<file path="src/rtl/loop_addr_gen_2d.sv">
// Two-level (outer row / inner word) read-address sequencer with a valid/ready output.
// Addresses are built incrementally from a running row base; no multiplier.
module loop_addr_gen_2d #(
    parameter int AW = 16,
    parameter int CW = 16
) (
    input  logic          clk,
    input  logic          rst,
    input  logic          start,
    input  logic          abort,
    input  logic [CW-1:0] outer_end,
    input  logic [CW-1:0] inner_end,
    input  logic [AW-1:0] base_addr,
    input  logic [AW-1:0] stride,
    output logic          addr_valid,
    input  logic          addr_ready,
    output logic [AW-1:0] addr,
    output logic [CW-1:0] outer_idx,
    output logic [CW-1:0] inner_idx,
    output logic          last_inner,
    output logic          last,
    output logic          busy,
    output logic          done
);

    typedef enum logic [1:0] {S_IDLE, S_RUN, S_DONE} state_t;

    state_t        state_q, state_d;
    logic [AW-1:0] addr_q, addr_d;
    logic [AW-1:0] row_base_q, row_base_d;
    logic [CW-1:0] outer_q, outer_d;
    logic [CW-1:0] inner_q, inner_d;
    logic [CW-1:0] outer_end_q, outer_end_d;
    logic [CW-1:0] inner_end_q, inner_end_d;
    logic [AW-1:0] stride_q, stride_d;

    logic xfer;
    logic inner_at_end;
    logic outer_at_end;

    assign inner_at_end = (inner_q == inner_end_q);
    assign outer_at_end = (outer_q == outer_end_q);
    assign xfer         = (state_q == S_RUN) && addr_ready;

    assign addr_valid = (state_q == S_RUN);
    assign busy       = (state_q == S_RUN);
    assign done       = (state_q == S_DONE);
    assign addr       = addr_q;
    assign outer_idx  = outer_q;
    assign inner_idx  = inner_q;
    assign last_inner = addr_valid && inner_at_end;
    assign last       = addr_valid && inner_at_end && outer_at_end;

    always_comb begin
        state_d     = state_q;
        addr_d      = addr_q;
        row_base_d  = row_base_q;
        outer_d     = outer_q;
        inner_d     = inner_q;
        outer_end_d = outer_end_q;
        inner_end_d = inner_end_q;
        stride_d    = stride_q;

        case (state_q)
            S_IDLE: begin
                // start beats abort when both arrive in IDLE
                if (start) begin
                    outer_end_d = outer_end;
                    inner_end_d = inner_end;
                    stride_d    = stride;
                    row_base_d  = base_addr;
                    addr_d      = base_addr;
                    outer_d     = '0;
                    inner_d     = '0;
                    state_d     = S_RUN;
                end
            end
            S_RUN: begin
                if (abort) begin
                    state_d = S_IDLE;
                end else if (xfer) begin
                    if (!inner_at_end) begin
                        inner_d = inner_q + CW'(1);
                        addr_d  = addr_q + AW'(1);
                    end else if (!outer_at_end) begin
                        // next row: address restarts from the advanced row base
                        inner_d    = '0;
                        outer_d    = outer_q + CW'(1);
                        row_base_d = row_base_q + stride_q;
                        addr_d     = row_base_q + stride_q;
                    end else begin
                        state_d = S_DONE;
                    end
                end
            end
            S_DONE: begin
                state_d = S_IDLE;
            end
            default: begin
                state_d = S_IDLE;
            end
        endcase
    end

    always_ff @(posedge clk or negedge rst) begin
        if (!rst) begin
            state_q     <= S_IDLE;
            addr_q      <= '0;
            row_base_q  <= '0;
            outer_q     <= '0;
            inner_q     <= '0;
            outer_end_q <= '0;
            inner_end_q <= '0;
            stride_q    <= '0;
        end else begin
            state_q     <= state_d;
            addr_q      <= addr_d;
            row_base_q  <= row_base_d;
            outer_q     <= outer_d;
            inner_q     <= inner_d;
            outer_end_q <= outer_end_d;
            inner_end_q <= inner_end_d;
            stride_q    <= stride_d;
        end
    end

endmodule
</file>
<file path="config.mk">
export PLATFORM = asap7
export DESIGN_NAME = loop_addr_gen_2d
export DESIGN_NICKNAME = d
export VERILOG_FILES = /design/src/rtl/loop_addr_gen_2d.sv
export SDC_FILE = /design/constraint.sdc
export NUM_CORES = 1
export LEC_CHECK = 0
export BUFFER_PORTS_ARGS = -buffer_cell BUFx4_ASAP7_75t_R
export CORE_MARGIN = 2
export CORE_UTILIZATION = 53
export CORNER = BC
export DETAILED_ROUTE_END_ITERATION = 10
export GPL_TIMING_DRIVEN = 0
export HOLD_SLACK_MARGIN = 8.0
export MAX_ROUTING_LAYER = M5
export PLACE_DENSITY = 0.84
export SYNTH_ARGS = -nofsm -noshare
export SYNTH_HDL_FRONTEND = slang
export SYNTH_SLANG_ARGS = --single-unit
</file>
<file path="constraint.sdc">
# times in ps, capacitances in fF
create_clock -name clk -period 280 [get_ports clk]
set_input_delay 14 -clock clk [delete_from_list [all_inputs] [get_ports clk]]
set_output_delay 14 -clock clk [all_outputs]
set_load 5 [all_outputs]
</file>
==> flow_metrics.env, run 1 <==
export IMPL_maxSlewViolCount=0
export IMPL_fin_cells=1387
export IMPL_first_pass_iters=4
export IMPL_rows=51
export IMPL_status="finished with violations"
export IMPL_clock_sinks=114
export IMPL_gp_congestion=0.687
export IMPL_timing_fmax_mhz=3570
export IMPL_die_w_um=18.1
export IMPL_cts_tree="done"
export IMPL_port_buffers=121
export IMPL_grt_pass1_wl_mm=4.57
export IMPL_htree_levels=4
export IMPL_io_pins=122
export IMPL_crit_chain="XOR2x2 > OR4x1 > OR4x1 > NOR3x1 > AO211x2 > OR5x1 > BUFx6f > OR3x1 > AND3x2"
export IMPL_arrival_ps=328
export IMPL_dp_hpwl_mm=1.96
export IMPL_ys_types=41
export IMPL_ant_nets=0
export IMPL_synthArstFlopShare=1.00
export IMPL_power_density_nw_per_um2=19200
export IMPL_synth_area_top_cells="DFFASRHQNx1, AO21x1, XOR2x2"
export IMPL_initial_utilization=0.544
export IMPL_min_period_ps=280
export IMPL_violations="setup timing"
export IMPL_whs_ps=10.2
export IMPL_post_route_util=0.785
export IMPL_ys_ff_latch=114
export IMPL_hp_class="in -> reg"
export IMPL_rsz0062_at_grt="true"
export IMPL_track_usage=0.144
export IMPL_finalClockSkew_ps=4.97
export IMPL_cpMostUsedCell="OR4x1"
export IMPL_wl_per_cell_um=2.17
export IMPL_path_class="reg -> reg"
export IMPL_synth_top_area_cell="DFFASRHQNx1"
export IMPL_synthCells=749
export IMPL_worstPathRequired_ps=327
export IMPL_grt_max_degree=111
export IMPL_crit_path_start_kind="flop"
export IMPL_avgViaCountPerCell=6.86
export IMPL_crit_fanout=7
export IMPL_layout_commonest_cell="BUFx2"
export IMPL_drive_gt1_frac=0.501
export IMPL_postRouteWirelength_mm=3.00
export IMPL_yosysTopAreaCellShare=0.412
export IMPL_end_kind="flop"
export IMPL_core_sq_um=193
export IMPL_final_cell_mix="BUFx2, BUFx4, DFFASRHQNx1, TIEHIx1, AO21x1"
export IMPL_final_nets=1343
export IMPL_maxCapViolCount=0
export IMPL_overflow=0
export IMPL_placed_cells=1085
export IMPL_postLayoutCellArea_sq_um=151
export IMPL_grt_pass1_vias=8784
export IMPL_timing_final_crit_share=1.00
export IMPL_synth_flop_cell="DFFASRHQNx1"
export IMPL_post_dp_cell_area_sq_um=125
export IMPL_die_y_um=18.1
export IMPL_leakage_nw=85.7
export IMPL_cts_clk_slew_worst_paths_ps=12
export IMPL_critPathMaxStageDelay_ps=51
export IMPL_ys_warn_count=1
export IMPL_fillers=861
export IMPL_irDropWorstVdd_mv=6.53
export IMPL_hold_violations=0
export IMPL_cts_buffers=17
export IMPL_setup_violations=1
export IMPL_drt_initial_drc_count=245
export IMPL_power_w=0.00290
export IMPL_crit_slowest_cell="DFFASRHQNx1"
export IMPL_yosysSeqAreaShare=0.412
export IMPL_netlist_area_sq_um=105
export IMPL_syn_to_final_growth_pct=44.2
export IMPL_clk_latency_ps=64
export IMPL_relSlewSlack=0.238
export IMPL_routed_via_count=9517
export IMPL_avgSynthCellArea_sq_um=0.140
export IMPL_ctsRootBufferMaster="BUFx4"
export IMPL_finalWorstSetupSlack_ps=-0.263
export IMPL_worst_pin_slew_ps=244
export IMPL_cts_path_max_buffers=2
export IMPL_drc=0
export IMPL_fp_dieArea_sq_um=326
export IMPL_antenna_cells=0
[final cells by class]
cell class	count	area, sq um	share of cell area
repair buffers	392	32.8	0.217
tie cells	114	4.99	0.0330
clock buffers	18	3.60	0.0238
well taps	102	2.97	0.0197
clock inverters	13	1.43	0.00945
plain buffers	48	3.95	0.0261
flip-flops and latches	114	43.2	0.286
inverters	81	3.54	0.0234
multi-input cells	505	54.7	0.362
[worst max-delay path: cells and delay by family, from the launching register on]
| family | cells | cell delay [ps] |
|---|---|---|
| AOI/OAI and AO/OA | 1 | 31 |
| xor gates and xnor gates | 1 | 26 |
| buffers and inverters | 1 | 15 |
| DFF | 1 | 51 |
| and+or+nand+nor | 6 | 137 |
[final timing paths]
kind	end	slack, ps	cells past startpoint	start
max	outer_idx[13]	-0.3	9	outer_idx[4]
min	row_base_q[7]	10	5	base_addr[7]
max reg2reg	outer_idx[13]	-0.3	9	outer_idx[4]
min reg2reg	outer_idx[14]	47	1	outer_idx[14]
max in group asynchronous	stride_q[8]	187	5	rst
min in group asynchronous	inner_end_q[14]	16	5	rst
[synth_stat cells, types with 3 or more instances]
cell	n
AND2x2	39
AND3x1	30
AND4x1	6
AO21x1	95
AO221x1	13
AO22x1	5
AO32x1	18
AOI21x1	10
AOI22x1	3
BUFx2	44
BUFx3	4
DFFASRHQNx1	114
INVx1	81
MAJx2	8
NAND2x1	22
NOR2x1	59
NOR3x1	4
OA211x2	5
OA21x2	28
OAI21x1	18
OAI22x1	5
OR2x2	14
OR3x1	18
OR4x1	17
OR4x2	3
OR5x1	4
XNOR2x2	28
XOR2x2	35
[sequential cells by signal, summed over array words and instances, names as in the netlist]
register,flops
outer_idx,16
state_q,2
row_base_q,16
addr,16
inner_end_q,16
inner_idx,16
stride_q,16
outer_end_q,16
[metrics by stage]
stage / TNS (ps) / worst slack, ps
2_1_floorplan: 0 / 1.12
6_report: -0.263 / -0.263
3_3_place_gp: -236 / -18.7
5_1_grt: -7.62 / -4.59
4_1_cts: 0 / 0.0352
3_5_place_dp: -270 / -19.2
[logic make-up (layout without fill, tap and decap cells)]
kind of cell | after synthesis | count (layout) | share of synthesized area
compound gates | 207 | 207 | 0.210
xor+xnor | 65 | 65 | 0.0997
buf+inv | 129 | 552 | 0.0677
other cells | 1 | 114 | 0.000417
fa+ha+maj | 9 | 9 | 0.0120
flops | 114 | 114 | 0.412
simple gates | 224 | 224 | 0.197
[routing by layer]
metal,up-vias,GRT usage,wire (um)
M7,-,-,0
M6,0,-,0
M5,0,0.0309,110
M4,94,0.0364,401
M3,747,0.238,1560
M2,5187,0.232,928
M1,3489,-,-
[power by group]
group          leakage (nW)  total [W]  internal, W  switching, W
sequential             12.6   0.000791     0.000659      0.000131
clock                  4.38   0.000702     0.000392      0.000310
combinational          68.7    0.00140     0.000762      0.000640
[what timing repair did]
item | 4_1_cts | 5_1_grt
hold buffers | 228 | 6
pin swaps | 9 | 15
hold endpoints to repair | 164 | 8
setup buffers | 19 | 18
setup endpoints to repair | 41 | 25
gates resized for setup | 14 | 10
No activity file was read; power rests on OpenSTA's default activity.
==> run 2, diff against run 1 <==
--- a/config.mk
+++ b/config.mk
@@ -7,13 +7,14 @@
 export LEC_CHECK = 0
 export BUFFER_PORTS_ARGS = -buffer_cell BUFx4_ASAP7_75t_R
 export CORE_MARGIN = 2
-export CORE_UTILIZATION = 53
+export CORE_UTILIZATION = 58
 export CORNER = BC
 export DETAILED_ROUTE_END_ITERATION = 10
+export GPL_ROUTABILITY_DRIVEN = 0
 export GPL_TIMING_DRIVEN = 0
 export HOLD_SLACK_MARGIN = 8.0
 export MAX_ROUTING_LAYER = M5
-export PLACE_DENSITY = 0.84
+export PLACE_DENSITY = 0.87
 export SYNTH_ARGS = -nofsm -noshare
 export SYNTH_HDL_FRONTEND = slang
 export SYNTH_SLANG_ARGS = --single-unit
==> constraint.sdc (replaced) <==
# times in ps, capacitances in fF
create_clock -name clk -period 270 [get_ports clk]
set_input_delay 13.5 -clock clk [delete_from_list [all_inputs] [get_ports clk]]
set_output_delay 13.5 -clock clk [all_outputs]
set_load 5 [all_outputs]
==> run 2 against run 1 <==
- the run still ends with setup timing unresolved
- first-iteration DRC count grew 21%
- critical path depth unchanged
- combinational power is 9% higher
- non-clock buffer count grew 28
- sequential share of layout area is 0.58 points lower
- largest cell class unchanged
- highest routed layer unchanged
==> flow_metrics.env, run 2 (synthesized netlist as in run 1, its figures left out) <==
export IMPL_cts_path_max_buffers=2
export IMPL_ctsRootBufferMaster="BUFx4"
export IMPL_wl_m3_mm=1.89
export IMPL_postRouteWirelength_mm=3.70
export IMPL_finalWorstSetupSlack_ps=-14.1
export IMPL_io_pins=122
export IMPL_maxCapViolCount=0
export IMPL_power_w=0.00311
export IMPL_wl_per_cell_um=2.62
export IMPL_crit_chain="XOR2x2 > OR4x1 > OR2x2 > OA21x2 > AO211x2 > OR5x1 > BUFx6f > OR3x1 > AOI21x1"
export IMPL_grt_max_degree=102
export IMPL_final_nets=1371
export IMPL_worst_pin_slew_ps=261
export IMPL_cts_clk_slew_worst_paths_ps=12
export IMPL_die_w_um=17.4
export IMPL_hold_violations=0
export IMPL_path_class="reg -> reg"
export IMPL_htree_levels=4
export IMPL_setup_violations=21
export IMPL_drt_initial_drc_count=296
export IMPL_critPathTopFamily="simple AND/OR/NAND/NOR gates"
export IMPL_antenna_cells=0
export IMPL_endpoint="outer_idx[14]"
export IMPL_maxSlewViolCount=0
export IMPL_layout_commonest_cell="BUFx2"
export IMPL_end_kind="flop"
export IMPL_fp_dieArea_sq_um=304
export IMPL_crit_path_start_kind="flop"
export IMPL_port_buffers=121
export IMPL_final_cell_mix="BUFx2, BUFx4, DFFASRHQNx1, TIEHIx1, AO21x1"
export IMPL_clk_latency_ps=64
export IMPL_startpoint="inner_idx[3]"
export IMPL_status="finished with violations"
export IMPL_worstPathRequired_ps=318
export IMPL_crit_slowest_cell="DFFASRHQNx1"
export IMPL_initial_utilization=0.592
export IMPL_rsz0062_at_grt="true"
export IMPL_routed_via_count=10626
export IMPL_fin_cells=1412
export IMPL_relSlewSlack=0.184
export IMPL_crit_buf_inv=1
export IMPL_reg2reg_depth=9
export IMPL_track_usage=0.172
export IMPL_irDropWorstVdd_mv=7.98
export IMPL_rrSetupSlack_ps=-14
export IMPL_clock_sinks=114
export IMPL_crit_fanout=7
export IMPL_dr_wl_m4_um=600
export IMPL_grt_pass1_wl_mm=5.08
export IMPL_grt_pass1_vias=9269
export IMPL_critPathMaxStageDelay_ps=54
export IMPL_cts_buffers=17
export IMPL_dp_hpwl_mm=1.91
export IMPL_postLayoutCellArea_sq_um=154
export IMPL_ant_nets=0
export IMPL_hp_class="in -> async"
export IMPL_placed_cells=1081
export IMPL_power_density_nw_per_um2=20200
export IMPL_finalClockSkew_ps=5.30
export IMPL_timing_fmax_mhz=3520
export IMPL_rows=49
export IMPL_arrival_ps=332
export IMPL_violations="setup timing"
export IMPL_overflow=0
export IMPL_first_pass_iters=4
export IMPL_wl_m2_mm=1.03
export IMPL_min_period_ps=284
export IMPL_cp_depth=9
export IMPL_drive_gt1_frac=0.514
export IMPL_cts_tree="done"
export IMPL_die_y_um=17.4
export IMPL_core_sq_um=177
export IMPL_post_dp_cell_area_sq_um=125
export IMPL_drc=0
export IMPL_fin_setup_tns_ps=-123
export IMPL_leakage_nw=89.5
export IMPL_reg2reg_from="inner_idx[3]"
export IMPL_timing_final_crit_share=1.05
export IMPL_syn_to_final_growth_pct=47.2
export IMPL_avgViaCountPerCell=7.53
export IMPL_r2r_end="outer_idx[14]"
## run 2: through the flow
step | utilization | hold slack, ps | setup slack [ps]
floorplan | - | -3.40 | -7.84
global placement | 0.705 | 33.8 | -24.2
detailed placement | 0.705 | 34.1 | -25.9
CTS | 0.854 | 5.56 | -5.39
global route | 0.871 | 8.24 | -13.0
finish | 0.871 | 6.17 | -14.1
## run 2: worst min-delay path by stage
stage / startpoint / endpoint / slack [ps] / depth (start not counted)
after floorplan: rst / addr[0] / -3 / 0
after global placement: outer_end[4] / outer_end_q[4] / 34 / 2
after detailed placement: inner_end[12] / inner_end_q[12] / 34 / 2
after CTS: stride[13] / stride_q[13] / 6 / 5
after global routing: base_addr[7] / row_base_q[7] / 8 / 5
final: rst / outer_end_q[2] / 6 / 4
## run 2: timing repair
item	CTS	global route
setup buffers	39	24
pin swaps	25	27
endpoints found under the setup margin	54	56
gates cloned	0	1
hold buffers	231	5
hold endpoints to repair	157	9
resized for setup	20	20
## run 2: per-layer routing
metal | share of wire | GRT usage | vias up
M7 | 0 | - | -
M6 | 0 | - | 0
M5 | 0.048 | 0.0381 | 0
M4 | 0.16 | 0.0449 | 170
M3 | 0.51 | 0.281 | 1363
M2 | 0.28 | 0.276 | 5547
M1 | - | - | 3546
## run 2: tightest hold or removal path, stage by stage
cell	delay [ps]
BUFx2	10
BUFx2	13
BUFx2	12
BUFx4	41
## run 2: area by class of cell
| type | instances | area, sq um |
|---|---|---|
| tap | 98 | 2.86 |
| multi-input combinational | 505 | 54.7 |
| clock buffer | 20 | 3.91 |
| clock inverter | 12 | 1.57 |
| buffer | 47 | 4.20 |
| inverter | 81 | 3.56 |
| sequential | 114 | 43.2 |
| timing repair buffer | 421 | 35.3 |
| fill | 559 | 22.9 |
| tie | 114 | 4.99 |
## run 2: power by group
part | total [W] | leakage, nW | internal [W] | switching, W
Sequential | 0.000817 | 12.6 | 0.000684 | 0.000134
Clock | 0.000762 | 4.61 | 0.000435 | 0.000327
Combinational | 0.00153 | 72.3 | 0.000816 | 0.000717
Total | 0.00311 | 89.5 | 0.00194 | 0.00118
